<file path="src/rtl/uart_tx_frame.sv">
// UART transmit framer: start bit, LSB-first data, optional parity and stop bits, one bit per bps_clk tick.
// Optional parity bit after the data bits is compiled in by defining UART_TX_PARITY_EN.

module uart_tx_frame #(
    parameter int DATA_BITS  = 8,
    parameter int STOP_BITS  = 1,
    parameter int PARITY_ODD = 0
) (
    input  logic                 clk,
    input  logic                 rst,
    input  logic                 bps_clk,
    output logic                 uart_en,
    input  logic [DATA_BITS-1:0] tx_data,
    input  logic                 tx_valid,
    output logic                 tx_ready,
    output logic                 txd,
    output logic                 tx_busy,
    output logic                 tx_done
);

    localparam int CW = $clog2(DATA_BITS);

    // Reject parameter values the framing logic is not built for.
    if (DATA_BITS < 5 || DATA_BITS > 8) begin : g_bad_data_bits
        $error("uart_tx_frame: DATA_BITS must be 5..8");
    end
    if (STOP_BITS < 1 || STOP_BITS > 2) begin : g_bad_stop_bits
        $error("uart_tx_frame: STOP_BITS must be 1 or 2");
    end
    if (PARITY_ODD < 0 || PARITY_ODD > 1) begin : g_bad_parity_odd
        $error("uart_tx_frame: PARITY_ODD must be 0 or 1");
    end

    typedef enum logic [2:0] {
        ST_IDLE  = 3'd0,
        ST_WAIT  = 3'd1,
        ST_START = 3'd2,
        ST_DATA  = 3'd3,
`ifdef UART_TX_PARITY_EN
        ST_PAR   = 3'd4,
`endif
        ST_STOP  = 3'd5
    } state_e;

    state_e                 state_q;
    logic [DATA_BITS-1:0]   shift_q;
    logic [DATA_BITS-1:0]   shift_d;
    logic [CW-1:0]          bit_cnt_q;
    logic                   stop_cnt_q;
    logic                   txd_q;
    logic                   tx_ready_q;
    logic                   uart_en_q;
    logic                   tx_busy_q;
    logic                   tx_done_q;

`ifdef UART_TX_PARITY_EN
    logic                   parity_q;
    logic                   parity_d;

    function automatic logic calc_parity(input logic [DATA_BITS-1:0] data);
        return (^data) ^ (PARITY_ODD != 0);
    endfunction
`endif

    // Next shift-register contents and, when compiled in, the parity of the byte being offered.
    always_comb begin
        shift_d = shift_q >> 1;
`ifdef UART_TX_PARITY_EN
        parity_d = calc_parity(tx_data);
`endif
    end

    // Frame sequencer with all outputs registered; bps_clk is only honoured once a frame is in flight.
    always_ff @(posedge clk or posedge rst) begin
        if (rst) begin
            state_q    <= ST_IDLE;
            shift_q    <= '0;
            bit_cnt_q  <= '0;
            stop_cnt_q <= 1'b0;
            txd_q      <= 1'b1;
            tx_ready_q <= 1'b1;
            uart_en_q  <= 1'b0;
            tx_busy_q  <= 1'b0;
            tx_done_q  <= 1'b0;
`ifdef UART_TX_PARITY_EN
            parity_q   <= 1'b0;
`endif
        end else begin
            tx_done_q <= 1'b0;
            case (state_q)
                ST_IDLE: begin
                    txd_q      <= 1'b1;
                    tx_ready_q <= 1'b1;
                    uart_en_q  <= 1'b0;
                    tx_busy_q  <= 1'b0;
                    if (tx_valid && tx_ready_q) begin
                        shift_q    <= tx_data;
`ifdef UART_TX_PARITY_EN
                        parity_q   <= parity_d;
`endif
                        tx_ready_q <= 1'b0;
                        tx_busy_q  <= 1'b1;
                        uart_en_q  <= 1'b1;
                        state_q    <= ST_WAIT;
                    end
                end
                ST_WAIT: begin
                    // The generator restarts with uart_en, so its first tick opens the start bit.
                    if (bps_clk) begin
                        txd_q   <= 1'b0;
                        state_q <= ST_START;
                    end
                end
                ST_START: begin
                    if (bps_clk) begin
                        txd_q     <= shift_q[0];
                        bit_cnt_q <= '0;
                        state_q   <= ST_DATA;
                    end
                end
                ST_DATA: begin
                    if (bps_clk) begin
                        if (bit_cnt_q == CW'(DATA_BITS - 1)) begin
`ifdef UART_TX_PARITY_EN
                            txd_q   <= parity_q;
                            state_q <= ST_PAR;
`else
                            txd_q      <= 1'b1;
                            stop_cnt_q <= 1'b0;
                            state_q    <= ST_STOP;
`endif
                        end else begin
                            txd_q     <= shift_d[0];
                            shift_q   <= shift_d;
                            bit_cnt_q <= bit_cnt_q + CW'(1);
                        end
                    end
                end
`ifdef UART_TX_PARITY_EN
                ST_PAR: begin
                    if (bps_clk) begin
                        txd_q      <= 1'b1;
                        stop_cnt_q <= 1'b0;
                        state_q    <= ST_STOP;
                    end
                end
`endif
                ST_STOP: begin
                    txd_q <= 1'b1;
                    if (bps_clk) begin
                        if (stop_cnt_q == 1'(STOP_BITS - 1)) begin
                            uart_en_q  <= 1'b0;
                            tx_busy_q  <= 1'b0;
                            tx_ready_q <= 1'b1;
                            tx_done_q  <= 1'b1;
                            state_q    <= ST_IDLE;
                        end else begin
                            stop_cnt_q <= 1'b1;
                        end
                    end
                end
                default: begin
                    txd_q      <= 1'b1;
                    tx_ready_q <= 1'b1;
                    uart_en_q  <= 1'b0;
                    tx_busy_q  <= 1'b0;
                    state_q    <= ST_IDLE;
                end
            endcase
        end
    end

    assign txd      = txd_q;
    assign tx_ready = tx_ready_q;
    assign uart_en  = uart_en_q;
    assign tx_busy  = tx_busy_q;
    assign tx_done  = tx_done_q;

endmodule
</file>
<file path="config.mk">
export PLATFORM = ihp-sg13g2
export DESIGN_NAME = uart_tx_frame
export DESIGN_NICKNAME = d
export VERILOG_FILES = /design/src/rtl/uart_tx_frame.sv
export SDC_FILE = /design/constraint.sdc
export NUM_CORES = 1
export LEC_CHECK = 0
export BUFFER_PORTS_ARGS = -buffer_cell sg13g2_buf_4
export CAP_MARGIN = 20
export CORE_AREA = 24 24 87 90
export CTS_CLUSTER_DIAMETER = 200
export DETAILED_ROUTE_END_ITERATION = 12
export DIE_AREA = 0 0 111 114
export GPL_TIMING_DRIVEN = 0
export PLACE_DENSITY = 0.72
export SLEW_MARGIN = 20
export SYNTH_ARGS = -nofsm -noshare
export SYNTH_HDL_FRONTEND = slang
export SYNTH_SLANG_ARGS = --single-unit
</file>
<file path="constraint.sdc">
create_clock -name clk -period 0.88 [get_ports clk]
set_input_delay 0.044 -clock clk [delete_from_list [all_inputs] [get_ports clk]]
set_output_delay 0.044 -clock clk [all_outputs]
set_load 0.005 [all_outputs]
</file>
<file path="ihp-sg13g2_excerpts/config.mk">
# Excerpt of ihp-sg13g2/config.mk
# The design's config.mk overrides what is set with ?=.
export DONT_USE_CELLS += \
sg13g2_lgcp_1 \
sg13g2_sighold \
sg13g2_slgcp_1 \
sg13g2_dfrbp_2
export MIN_ROUTING_LAYER    ?= Metal2
export MAX_ROUTING_LAYER    ?= Metal5
</file>
<file path="ihp-sg13g2_excerpts/tech.lef">
# Excerpt of ihp-sg13g2/lef/sg13g2_tech.lef
LAYER Metal1
  TYPE ROUTING ;
  DIRECTION HORIZONTAL ;
  PITCH 0.42 ;
  WIDTH 0.16 ;
END Metal1
LAYER Metal2
  TYPE ROUTING ;
  DIRECTION VERTICAL ;
  PITCH 0.48 ;
  WIDTH 0.20 ;
END Metal2
LAYER Metal3
  TYPE ROUTING ;
  DIRECTION HORIZONTAL ;
  PITCH 0.42 ;
  WIDTH 0.20 ;
END Metal3
LAYER Metal4
  TYPE ROUTING ;
  DIRECTION VERTICAL ;
  PITCH 0.48 ;
  WIDTH 0.20 ;
END Metal4
LAYER Metal5
  TYPE ROUTING ;
  DIRECTION HORIZONTAL ;
  PITCH 0.42 ;
  WIDTH 0.20 ;
END Metal5
# Excerpt of ihp-sg13g2/lef/sg13g2_stdcell.lef
SITE CoreSite
  CLASS CORE ;
  SIZE 0.48 BY 3.78 ;
END CoreSite
</file>
<file path="ihp-sg13g2_excerpts/setRC.tcl">
# Excerpt of ihp-sg13g2/setRC.tcl
# Resistance in kohm and capacitance in pF, per um of wire. Final timing uses extracted values instead.
set_layer_rc -layer Metal2 -resistance 2.53519E-03 -capacitance 1.69121E-04
set_layer_rc -layer Metal3 -resistance 1.54329E-03 -capacitance 1.82832E-04
set_layer_rc -layer Metal4 -resistance 6.31424E-04 -capacitance 1.66454E-04
set_layer_rc -layer Metal5 -resistance 6.84051E-04 -capacitance 8.57431E-05
set_wire_rc -signal -resistance 2.07259E-03 -capacitance 1.73072E-04
set_wire_rc -clock -resistance 2.48603E-03 -capacitance 1.44812E-04
</file>
<file path="ihp-sg13g2_excerpts/cells.lib">
/* Parts of the Liberty data used for synthesis and timing (excerpt, values as in the source). It
   holds, for a selection of cell families, the type with the most instances after synthesis of run
   1. It also covers part of the worst setup path after synthesis of run 1. Delay tables are given
   for some arcs of that path. Of an arc's conditions, only those that set its delay on the path are
   kept. Other cells, attributes and tables are omitted. */
/* ihp-sg13g2/lib/sg13g2_stdcell_typ_1p20V_25C.lib */
library (sg13g2_stdcell_typ_1p20V_25C) {
  delay_model : table_lookup;
  capacitive_load_unit (1,pf);
  leakage_power_unit : "1pW";
  time_unit : "1ns";
  voltage_unit : "1V";
  nom_temperature : 25;
  nom_voltage : 1.2;
  operating_conditions (sg13g2_stdcell_typ_1p20V_25C) {
    process : 1;
    temperature : 25;
    voltage : 1.2;
  }
  lu_table_template (TIMING_DELAY_7x7ds1) {
    variable_1 : input_net_transition;
    variable_2 : total_output_net_capacitance;
  }
  cell (sg13g2_a21o_1) {
    area : 12.7008;
    pin (X) {
      direction : "output";
      function : "((A1*A2)+B1)";
      timing () {
        related_pin : "A2";
        timing_sense : positive_unate;
        timing_type : combinational;
        when : "!B1";
        cell_fall (TIMING_DELAY_7x7ds1) {
          index_1 ("0.0186, 0.0966, 0.174, 0.3294, 0.6408, 1.263, 2.5074");
          index_2 ("0.001, 0.0234, 0.039, 0.0648, 0.108, 0.18, 0.3");
          values ( \
            "0.100553, 0.165033, 0.201213, 0.259171, 0.355489, 0.515701, 0.782203", \
            "0.131804, 0.196942, 0.23306, 0.291116, 0.387456, 0.548023, 0.814058", \
            "0.153553, 0.220067, 0.256482, 0.31468, 0.411171, 0.57123, 0.837844", \
            "0.18601, 0.25557, 0.292401, 0.350942, 0.447564, 0.607951, 0.87445", \
            "0.229472, 0.306266, 0.343796, 0.40263, 0.499519, 0.660145, 0.926723", \
            "0.282862, 0.371853, 0.412092, 0.472445, 0.56862, 0.728643, 0.996356", \
            "0.351107, 0.459021, 0.503041, 0.567354, 0.664991, 0.826321, 1.09324" \
          );
        }
      }
    }
    pin (A1) {
      direction : "input";
      capacitance : 0.00271758;
    }
    pin (A2) {
      direction : "input";
      capacitance : 0.00280734;
    }
    pin (B1) {
      direction : "input";
      capacitance : 0.00263163;
    }
  }
  cell (sg13g2_a22oi_1) {
    area : 10.8486;
    cell_leakage_power : 138.865;
    pin (Y) {
      direction : "output";
      function : "!((A1*A2)+(B1*B2))";
    }
    pin (A1) {
      direction : "input";
      capacitance : 0.00310361;
    }
    pin (A2) {
      direction : "input";
      capacitance : 0.00309569;
    }
    pin (B1) {
      direction : "input";
      capacitance : 0.00303787;
    }
    pin (B2) {
      direction : "input";
      capacitance : 0.00301539;
    }
  }
  cell (sg13g2_dfrbpq_1) {
    area : 48.9888;
    cell_leakage_power : 510.516;
    pin (Q) {
      direction : "output";
      function : "IQ";
      timing () {
        related_pin : "CLK";
        timing_sense : non_unate;
        timing_type : rising_edge;
        cell_fall (TIMING_DELAY_7x7ds1) {
          index_1 ("0.0186, 0.0966, 0.174, 0.3294, 0.6408, 1.263, 2.5074");
          index_2 ("0.001, 0.0234, 0.039, 0.0648, 0.108, 0.18, 0.3");
          values ( \
            "0.154285, 0.209118, 0.243731, 0.300859, 0.396453, 0.555453, 0.820278", \
            "0.191894, 0.246853, 0.281603, 0.338701, 0.434144, 0.593605, 0.857955", \
            "0.217177, 0.272107, 0.306819, 0.363899, 0.459339, 0.618299, 0.883161", \
            "0.253708, 0.308658, 0.343414, 0.400468, 0.495945, 0.654813, 0.919667", \
            "0.304544, 0.359502, 0.394272, 0.451322, 0.546755, 0.705678, 0.97054", \
            "0.373717, 0.428682, 0.463415, 0.520528, 0.615938, 0.774976, 1.03977", \
            "0.460282, 0.51517, 0.549932, 0.607023, 0.702482, 0.861511, 1.12629" \
          );
        }
      }
    }
    pin (CLK) {
      direction : "input";
      capacitance : 0.00276968;
    }
    pin (D) {
      direction : "input";
      capacitance : 0.00141962;
    }
    pin (RESET_B) {
      direction : "input";
      capacitance : 0.00508666;
    }
    ff (IQ,IQN) {
      clear : "RESET_B'";
      clocked_on : "CLK";
      next_state : "D";
    }
  }
  cell (sg13g2_nand3_1) {
    area : 9.072;
    cell_leakage_power : 87.1848;
    pin (Y) {
      direction : "output";
      function : "!(A*B*C)";
    }
    pin (A) {
      direction : "input";
      capacitance : 0.00287977;
    }
    pin (B) {
      direction : "input";
      capacitance : 0.00300949;
    }
    pin (C) {
      direction : "input";
      capacitance : 0.00297917;
    }
  }
  cell (sg13g2_nor2_2) {
    area : 10.8864;
    pin (Y) {
      direction : "output";
      function : "!(A+B)";
      timing () {
        related_pin : "A";
        timing_sense : negative_unate;
        timing_type : combinational;
        cell_rise (TIMING_DELAY_7x7ds1) {
          index_1 ("0.0186, 0.0966, 0.174, 0.3294, 0.6408, 1.263, 2.5074");
          index_2 ("0.001, 0.0234, 0.039, 0.0648, 0.108, 0.18, 0.3");
          values ( \
            "0.0393946, 0.106203, 0.15156, 0.226241, 0.351065, 0.55913, 0.905332", \
            "0.0627281, 0.136898, 0.183051, 0.258155, 0.383367, 0.591488, 0.938075", \
            "0.0745904, 0.16073, 0.209575, 0.286174, 0.411712, 0.620061, 0.966714", \
            "0.0886413, 0.198483, 0.254663, 0.338018, 0.468399, 0.678387, 1.02547", \
            "0.103554, 0.253653, 0.325128, 0.424193, 0.570256, 0.792368, 1.14477", \
            "0.12346, 0.326083, 0.422011, 0.551189, 0.728166, 0.984079, 1.36435", \
            "0.151259, 0.4223, 0.551574, 0.725507, 0.961217, 1.27751, 1.72753" \
          );
        }
      }
    }
    pin (A) {
      direction : "input";
      capacitance : 0.00580332;
    }
    pin (B) {
      direction : "input";
      capacitance : 0.00560432;
    }
  }
  cell (sg13g2_o21ai_1) {
    area : 9.072;
    cell_leakage_power : 126.64;
    pin (Y) {
      direction : "output";
      function : "!((A1+A2)*B1)";
    }
    pin (A1) {
      direction : "input";
      capacitance : 0.00337155;
    }
    pin (A2) {
      direction : "input";
      capacitance : 0.0033406;
    }
    pin (B1) {
      direction : "input";
      capacitance : 0.00320963;
    }
  }
}
</file>
Yosys cells after proc, flatten, opt, wreduce, memory -nomap -nowiden
Cells that the tools add are included.
Storage, ports and cells
  register bits: 19
  output and inout port bits: 5
  logic and storage cells: 72
Operators by class
  add/sub/neg operators: 1
  eq/ne operators: 13
  muxes and demuxes: 37
  bitwise operators: 1
  reduce and logical (&&, ||, !) cells: 12
Operators by type and width (number)
  two-way mux 3 bit: 10
  two-way mux 8 bit: 3
  two-way mux 1 bit: 17
  inequality test 2 bit, second input constant: 8
  case mux 8 bit (2 select lines): 1
  case mux 3 bit (5 select lines): 1
  AND reduction 4 bit: 3
  case mux 1 bit (3 select lines): 3
  AND reduction 7 bit: 1
  equality test 3 x 2 -> 1 bit, second input constant: 2
  equality test 3 bit, second input constant: 2
  case mux 3 bit (2 select lines): 1
  AND reduction 3 bit: 2
  nonzero test 2 bit: 3
  adder 3 x 1 -> 3 bit, second input constant: 1
  equality test 3 x 1 -> 1 bit, second input constant: 1
  logical NOT 3 bit: 1
  OR reduction 3 bit: 1
  case mux 1 bit (2 select lines): 1
  logical AND 1 bit: 1
  NOT 1 bit: 1

Logic depth before layout (Yosys ltp)
Gate-level depths: netlist of run 1.
  word-level depth: 4
  mapped depth: 6
  depth with buffers taken out: 4

Least setup slack after synthesis of run 1
Ideal clock, no wire load.
  path type: register -> register
  start: register state_q[0]
  end: register shift_q[0]
  setup time: 128 ps
  data arrival time: 710 ps
  setup slack: 43 ps
  cell stages (with the launch flop): 7
  period minus slack after synthesis: 837 ps
  cells stage by stage: dfrbpq_1 > buf_16 > nor2_2 > nand3_1 > a21o_1 > buf_4 > o21ai_1
Between the ends
  longest elaborated chain between the ends: 3
  elaborated cells on any way between the ends: 8
Ends and longest elaborated chain
  start, declared: line 45  | state_e state_q;
  start signal, assigned: line 76  | state_q <= ST_IDLE;
  start signal, assigned: line 104  | state_q <= ST_WAIT;
  start signal, assigned: line 111  | state_q <= ST_START;
  equality test 3 x 2 -> 1 bit / logical NOT 3 bit (equally long branches): line 90  | case (state_q)
  inequality test 2 bit (no source line) / nonzero test 2 bit (equally long branches)
  AND reduction 4 bit (no source line)
  end signal, assigned: line 97  | shift_q <= tx_data;
  end signal, assigned: line 134  | shift_q <= shift_d;
  end, declared: line 46  | logic [DATA_BITS-1:0] shift_q;
Several ways; a longest one is shown, not always the timed one.
A chain may end at the register's enable or synchronous reset.

Worst setup path after layout of run 1
  start: register state_q[0]
  end: register shift_q[3]
The elaborated chain is that of the path after synthesis.

Cells and area after synthesis of run 1, for the excerpt's cell types
Cells by type
  dfrbpq_1: number 18, area of all instances 881.8 µm²
  o21ai_1: number 14, area of all instances 127.0 µm²
  nand3_1: number 12, area of all instances 108.9 µm²
  a22oi_1: number 9, area of all instances 97.6 µm²
  a21o_1: number 3, area of all instances 38.1 µm²
  nor2_2: number 2, area of all instances 21.8 µm²
  types not in the excerpt (17): number 45, area of all instances 437.3 µm²
  all cells: number 103, area of all instances 1712.5 µm²

Worst setup path after synthesis of run 1, arc by arc
Ideal clock, no wire load.
Start of the path
  path type: register -> register
  clock arrival at the launching flip-flop: 0.0000 ns
Arc by arc
  dfrbpq_1: timing arc CLK->Q, transitions rise->fall, input transition 0.0000 ns, fanout 1, load capacitance 0.0168 pF, cell delay 0.1839 ns
  buf_16: timing arc A->X, transitions fall->fall, input transition 0.0597 ns, fanout 10, load capacitance 0.0320 pF, cell delay 0.0882 ns
  nor2_2: timing arc A->Y, transitions fall->rise, input transition 0.0234 ns, fanout 2, load capacitance 0.0062 pF, cell delay 0.0565 ns
  nand3_1: timing arc C->Y, transitions rise->fall, input transition 0.0453 ns, fanout 2, load capacitance 0.0052 pF, cell delay 0.0920 ns
  a21o_1: timing arc A2->X, transitions fall->fall, input transition 0.0690 ns, fanout 1, load capacitance 0.0036 pF, cell delay 0.1281 ns
  buf_4: timing arc A->X, transitions fall->fall, input transition 0.0298 ns, fanout 8, load capacitance 0.0262 pF, cell delay 0.0854 ns
  o21ai_1: timing arc A1->Y, transitions fall->rise, input transition 0.0351 ns, fanout 1, load capacitance 0.0014 pF, cell delay 0.0757 ns
End of the path
  data arrival time: 0.7098 ns
  data required time: 0.7523 ns
  setup slack: 0.0425 ns

==> results of run 1 <==
[state kept, by name, summed over array words and instances, names as in the netlist]
register and flops:
tx_busy 1, bit_cnt_q 3, shift_q 8, tx_ready 1
tx_done 1, txd 1, state_q 3
[tightest hold or removal path, cell delays in order]
cell,delay [ns]
sg13g2_buf_4,0.06
sg13g2_a22oi_1,0.07
sg13g2_o21ai_1,0.06
[per-layer routing]
metal | global-route usage | vias to the layer above | wire length (um)
Metal5 | 0 | - | 0
Metal4 | 0 | 0 | 155
Metal3 | 0.0602 | 26 | 1510
Metal2 | 0.112 | 401 | 1860
Metal1 | - | 450 | -
[cell families after synthesis]
family | Yosys count | synth area share
DFF | 18 | 0.515
AOI/OAI and AO/OA | 31 | 0.180
buffers and inverters | 17 | 0.110
and+or+nand+nor | 37 | 0.195
[power groups by stage]
stage / registers [mW] / clock network (mW) / logic [mW]
after floorplan: 1.69 / 0 / 0.867
after global placement: 1.72 / 0 / 1.11
after detailed placement: 1.73 / 0 / 1.19
after CTS: 1.72 / 0.314 / 1.38
after global routing: 1.76 / 0.359 / 1.71
final: 1.73 / 0.309 / 1.57
[final timing paths]
kind                                   startpoint                     end  slack, ns
max                        state_q[0]$_DFFE_PP0P_  shift_q[3]$_DFFE_PP0P_      -0.09
min                                    tx_data[4]  shift_q[4]$_DFFE_PP0P_       0.06
max reg2reg                state_q[0]$_DFFE_PP0P_  shift_q[3]$_DFFE_PP0P_      -0.09
min reg2reg                shift_q[6]$_DFFE_PP0P_  shift_q[6]$_DFFE_PP0P_       0.30
max in group asynchronous                     rst     tx_busy$_DFFE_PP0P_       0.46
min in group asynchronous                     rst         txd$_DFFE_PP1P_       0.12
[final cells by class]
cell class | instances | area, sq um | area share
sequential | 18 | 887 | 0.406
buffer | 6 | 92.5 | 0.0424
multi-input combinational | 68 | 644 | 0.295
clock buffer | 5 | 45.4 | 0.0208
timing repair buffer | 35 | 459 | 0.210
clock inverter | 2 | 10.9 | 0.00498
inverter | 8 | 45.4 | 0.0208
[cells in the final DEF, fill, tap and decap left out, drive strengths merged]
cell and instances:
nand4 2, inv 10, nor3 3, and3 1, and2 2, a21oi 5
dfrbpq 18, nand2 8, o21ai 14, nor2b 1, buf 45, nor4 1
nand3 12, dlygate4sd3 1, a22oi 9, nor2 6, nand3b 1, a21o 3
[stage by stage]
step / std cells / setup slack [ns] / hold slack, ns / instance area, sq um / setup TNS (ns)
after floorplan: 103 / 0.0425 / 0.149 / 1710 / 0
after global placement: 118 / -0.0869 / 0.217 / 1930 / -0.668
after detailed placement: 125 / -0.355 / 0.219 / 1980 / -2.71
after CTS: 136 / -0.103 / 0.0122 / 2130 / -0.686
after global routing: 142 / -0.162 / 0.0453 / 2180 / -1.28
final: 142 / -0.0933 / 0.0578 / 2180 / -0.629
[timing repair]
item | CTS | global route
resized for setup | 16 | 4
hold endpoints to repair | 0 | 1
setup buffers | 6 | 8
pin swaps | 18 | 9
endpoints found under the setup margin | 13 | 13
hold buffers | 0 | 1
==> impl_metrics.tcl, run 1 <==
set metrics [dict create \
    crit_required_ns 0.95 \
    critPathMaxStageDelay_ns 0.22 \
    grt_first_pass_wirelength_um 5520 \
    power_switching_mw 1.06 \
    grt_use_total 0.0412 \
    synth.cells.most_frequent "sg13g2_dfrbpq_1 (18), sg13g2_o21ai_1 (14), sg13g2_nand3_1 (12), sg13g2_a22oi_1 (9), sg13g2_nand2_1 (8)" \
    dieArea_sq_mm 0.0127 \
    synth_most_common_cell "sg13g2_dfrbpq_1" \
    die_span_in_x_um 111 \
    synth_seq_area_share 0.515 \
    postSynth.topFlopCell "sg13g2_dfrbpq_1" \
    clock_buffer_count_from_cts 5 \
    final_clock_period_utilization_by_the_worst_path 1.11 \
    cp_cell_sequence "buf_8, nand3b_1, buf_1, nor2_2, buf_8, a22oi_1, o21ai_1" \
    post-layout-total-power_mw 3.61 \
    detail_route.wl_per_cell_um 24.8 \
    finish.utilization 0.574 \
    power.share.clock 0.086 \
    maxSlewViolCount 0 \
    vias_per_cell 6.18 \
    placeableCoreArea_sq_mm 0.00380 \
    final_net_count 154 \
    slew-limit-headroom 0.906 \
    ant_nets 0 \
    violated_checks "negative setup slack" \
    vias 877 \
    clock_latency_ns 0.20 \
    ys_types 23 \
    clock.fmax_mhz 1030 \
    unrepaired_setup_endpoints_after_global_routing "yes" \
    worst_pin_slew_ns 0.235 \
    critical_path_s_top_delay_family "buffers and inverters" \
    drt_pre_antenna_iters 4 \
    yosys.area.top_type "sg13g2_dfrbpq_1" \
    outcome "finished with violations" \
    clk_pin_slew_ns 0.06 \
    power_per_cell_area_mw_per_mm2 1650 \
    core.rowCount 16 \
    htree_num_levels 2 \
    floorplan.die.height_um 114 \
    finalSetupViolations 9 \
    whs_path_depth 3 \
    ios 17 \
    fin_crit_ns 0.973 \
    synthCells 103 \
    yosys-top-cells-area "sg13g2_dfrbpq_1 (51%), sg13g2_o21ai_1 (7.4%), sg13g2_nand3_1 (6.4%), sg13g2_a22oi_1 (5.7%), sg13g2_nand2_1 (3.4%)" \
    gpl.final_weighted_congestion 0.506 \
    drt_iter0_drc 62 \
    critical_path_depth 7 \
    final_layout_size_suffix_gt1_frac 0.275 \
    final_global_route_overflow_total 0 \
    dp_hpwl_um 2390 \
    totalWireLength_um 3520 \
    syn_avg_cell_area_sq_um 16.6 \
    worst-path-max-fanout 7 \
    final_layout_fill_cell_count 206 \
    area_growth_syn_to_layout_pct 27.5 \
    antenna_cells 0 \
    critical_path.slowest_cell "sg13g2_dfrbpq_2" \
    worstHoldPathType "in2reg" \
    grt_antenna_before_repair 0 \
    comb_power_share 0.435 \
    cpMostUsedCell "sg13g2_buf_8" \
    grt_pass1_vias 841 \
    sw_frac_of_total 0.293 \
    max_cap_viol_count 0 \
    drv_fanout 0 \
    worst-endpoint-arrival_ns 1.05 \
    netlist_area_before_placement_sq_mm 0.00171 \
    cp_num_buf_inv 3 \
    clockRootBuffer "sg13g2_buf_2" \
    report.final.hold_viol_count 0 \
    fin_ws_ns -0.0933 \
    post-synth-top-area-fraction 0.515 \
    tap_cells 0 \
    ys.warnings.count 1 \
    drc 0 \
    nature_of_the_critical_path_startpoint "flop" \
    initial_cell_density_of_the_core 0.450 \
    worstRegToRegCells 7 \
    maximum_number_of_pins_on_one_net_before_global_route_repair 9 \
    crit_path_end_kind "flop" \
    power_frac_seq 0.479 \
    mappedNetlistNets 115 \
    yosys_register_bits 18 \
    cts_tree "done" \
    port-buffer-count 15 \
    power.ir.vdd_worst_mv 26.9 \
    timing_worst_setup_path_type "reg2reg" \
    fin_worst_skew_ns 0.00551 \
    total_leakage_power_nw 117 \
    cts_num_sinks 18 \
    power_report.internal_total_mw 2.55 \
    cts_max_path_buffers 2 \
]
Power figures use the tool's default switching activity.
==> inputs of run 2 (changes only) <==
--- a/config.mk
+++ b/config.mk
@@ -11,7 +11,6 @@
 export CTS_CLUSTER_DIAMETER = 200
 export DETAILED_ROUTE_END_ITERATION = 12
 export DIE_AREA = 0 0 111 114
-export GPL_TIMING_DRIVEN = 0
 export PLACE_DENSITY = 0.72
 export SLEW_MARGIN = 20
 export SYNTH_ARGS = -nofsm -noshare
==> run 2 against run 1 <==
Against the previous run:
- the flow still finishes with violations (negative setup slack)
- maximum frequency is 9.6% higher
- clock skew is 0.0019 ns lower
- routed wire length is 11% lower
- total power is 13% lower
- first-iteration DRC count is 32% higher
- clock power is 3% lower
- flip-flop and latch count stayed put
- via count is 5.0% lower
- setup slack better by 0.086 ns
- critical path depth is 3 lower
- sequential share of layout area is 2.7 points higher
- critical path type unchanged
==> impl_metrics.tcl, run 2 (synthesis gave the netlist of run 1 again) <==
set metrics [dict create \
    slew-limit-headroom 0.927 \
    drc 0 \
    worstRegToRegCells 4 \
    tap_cells 0 \
    grt_use_metal2 0.0902 \
    grt_first_pass_wirelength_um 5100 \
    maxSlewViolCount 0 \
    global_route.usage.metal3 0.0654 \
    timing_worst_setup_path_type "reg2reg" \
    clock.fmax_mhz 1130 \
    cts_num_sinks 18 \
    maximum_number_of_pins_on_one_net_before_global_route_repair 9 \
    finish.utilization 0.538 \
    clock_buffer_count_from_cts 5 \
    reg2reg_setup_slack_ns -0.008 \
    worst-path-max-fanout 8 \
    grt_use_total 0.0385 \
    worst-endpoint-arrival_ns 0.95 \
    mostFrequentLayoutCell "sg13g2_buf_4" \
    outcome "finished with violations" \
    placeableCoreArea_sq_mm 0.00380 \
    worst_r2r_endpoint "shift_q[2]$_DFFE_PP0P_" \
    ant_nets 0 \
    finalSetupViolations 2 \
    totalWireLength_um 3140 \
    final_layout_fill_cell_count 223 \
    dieArea_sq_mm 0.0127 \
    port-buffer-count 16 \
    gpl.final_weighted_congestion 0.501 \
    nature_of_the_critical_path_startpoint "flop" \
    layer_with_the_highest_usage "Metal2" \
    detail_route.wl_per_cell_um 22.9 \
    vias 833 \
    grt.metal4_usage 0.00193 \
    wirelength_metal2_um 1550 \
    power.ir.vdd_worst_mv 18.6 \
    antenna_cells 0 \
    post-place-ws_ns -0.0404 \
    max_reg_flops 8 \
    drt_pre_antenna_iters 4 \
    clockRootBuffer "sg13g2_buf_2" \
    cts_tree "done" \
    whs_path_depth 3 \
    fin_ws_ns -0.00776 \
    floorplan.die.height_um 114 \
    whs_endpoint "state_q[1]$_DFFE_PP0P_" \
    area_growth_syn_to_layout_pct 19.5 \
    crit_path_end_kind "flop" \
    die_span_in_x_um 111 \
    metal4_wirelength_um 114 \
    final_layout_size_suffix_gt1_frac 0.277 \
    total_leakage_power_nw 121 \
    fin_worst_skew_ns 0.00365 \
    vias_per_cell 6.08 \
    crit_required_ns 0.94 \
    drt_iter0_drc 82 \
    worst_r2r_startpoint "state_q[1]$_DFFE_PP0P_" \
    worstHoldPathType "in2reg" \
    grt_antenna_before_repair 0 \
    worst_pin_slew_ns 0.182 \
    critical_hold_path_startpoint "bps_clk" \
    htree_num_levels 2 \
    max_cap_viol_count 0 \
    dp_hpwl_um 2360 \
    top_register "shift_q" \
    clk_pin_slew_ns 0.06 \
    initial_cell_density_of_the_core 0.450 \
    ios 17 \
    clock_latency_ns 0.19 \
    final_clock_period_utilization_by_the_worst_path 1.01 \
    report.final.hold_viol_count 0 \
    core.rowCount 16 \
    commonest_cells_after_routing_fill_and_taps_aside "sg13g2_buf_4 (18), sg13g2_dfrbpq_1 (15), sg13g2_o21ai_1 (14)" \
    drv_fanout 0 \
    fin_crit_ns 0.888 \
    final_net_count 149 \
    violated_checks "negative setup slack" \
    reg_top3 "shift_q (8), bit_cnt_q (3), state_q (3)" \
    grt_pass1_vias 873 \
    final_global_route_overflow_total 0 \
    dr_wl_metal3_um 1470 \
    unrepaired_setup_endpoints_after_global_routing "yes" \
    power_per_cell_area_mw_per_mm2 1540 \
    cts_max_path_buffers 2 \
    final.setup.tns_ns -0.0136 \
]
[run 2: changes by cell type in the layout (fill, tap and decap cells not counted), sizes merged]
cell | previous run | this run
buf | 45 | 40
[run 2: timing repair]
item,CTS,global route
setup buffers,0,1
resized for setup,3,4
pin swaps,2,7
hold endpoints to repair,0,1
hold buffers,0,1
setup endpoints to repair,8,12
[run 2: power by group]
part           internal, mW  switching [mW]  total [mW]
registers              1.57           0.157        1.73
logic                 0.516           0.595        1.11
clock network         0.120           0.181       0.301
total                  2.21           0.933        3.14
[run 2: cell type report]
class                   count  area, sq um  share of cell area
flip-flops and latches     18          887               0.434
multi-input cells          68          646               0.316
repair buffers             36          412               0.201
clock buffers               5         45.4              0.0222
inverters                   8         45.4              0.0222
clock inverters             2         10.9             0.00532
[run 2: worst max path at each step]
stage                           startpoint                      to  slack, ns  cells past startpoint
floorplan           state_q[0]$_DFFE_PP0P_  shift_q[0]$_DFFE_PP0P_       0.04                      6
global placement    state_q[0]$_DFFE_PP0P_  shift_q[2]$_DFFE_PP0P_       0.02                      4
detailed placement  state_q[0]$_DFFE_PP0P_  shift_q[2]$_DFFE_PP0P_      -0.04                      4
CTS                 state_q[2]$_DFFE_PP0P_  shift_q[1]$_DFFE_PP0P_      0.005                      6
global route        state_q[1]$_DFFE_PP0P_  shift_q[6]$_DFFE_PP0P_      -0.09                      6
finish              state_q[1]$_DFFE_PP0P_  shift_q[2]$_DFFE_PP0P_     -0.008                      4
[run 2: layer usage]
metal,vias to the layer above,share of wire
Metal5,-,0
Metal4,0,0.036
Metal2,374,0.49
Metal1,440,-
Metal3,19,0.47
[run 2: worst max-delay path, stage by stage (launching register included)]
cell,delay [ns]
sg13g2_dfrbpq_2,0.22
sg13g2_buf_1,0.10
sg13g2_nand3_1,0.11
sg13g2_a21o_2,0.22
sg13g2_o21ai_1,0.11
[run 2: metrics by stage]
step                total power, mW  hold slack [ns]  cells  instance area, sq um
CTS                            3.12          0.00290    135                  2010
global placement               2.77            0.213    128                  1950
floorplan                      2.56            0.149    103                  1710
detailed placement             2.80            0.217    128                  1950
finish                         3.14           0.0596    137                  2050
global route                   3.37           0.0458    137                  2050
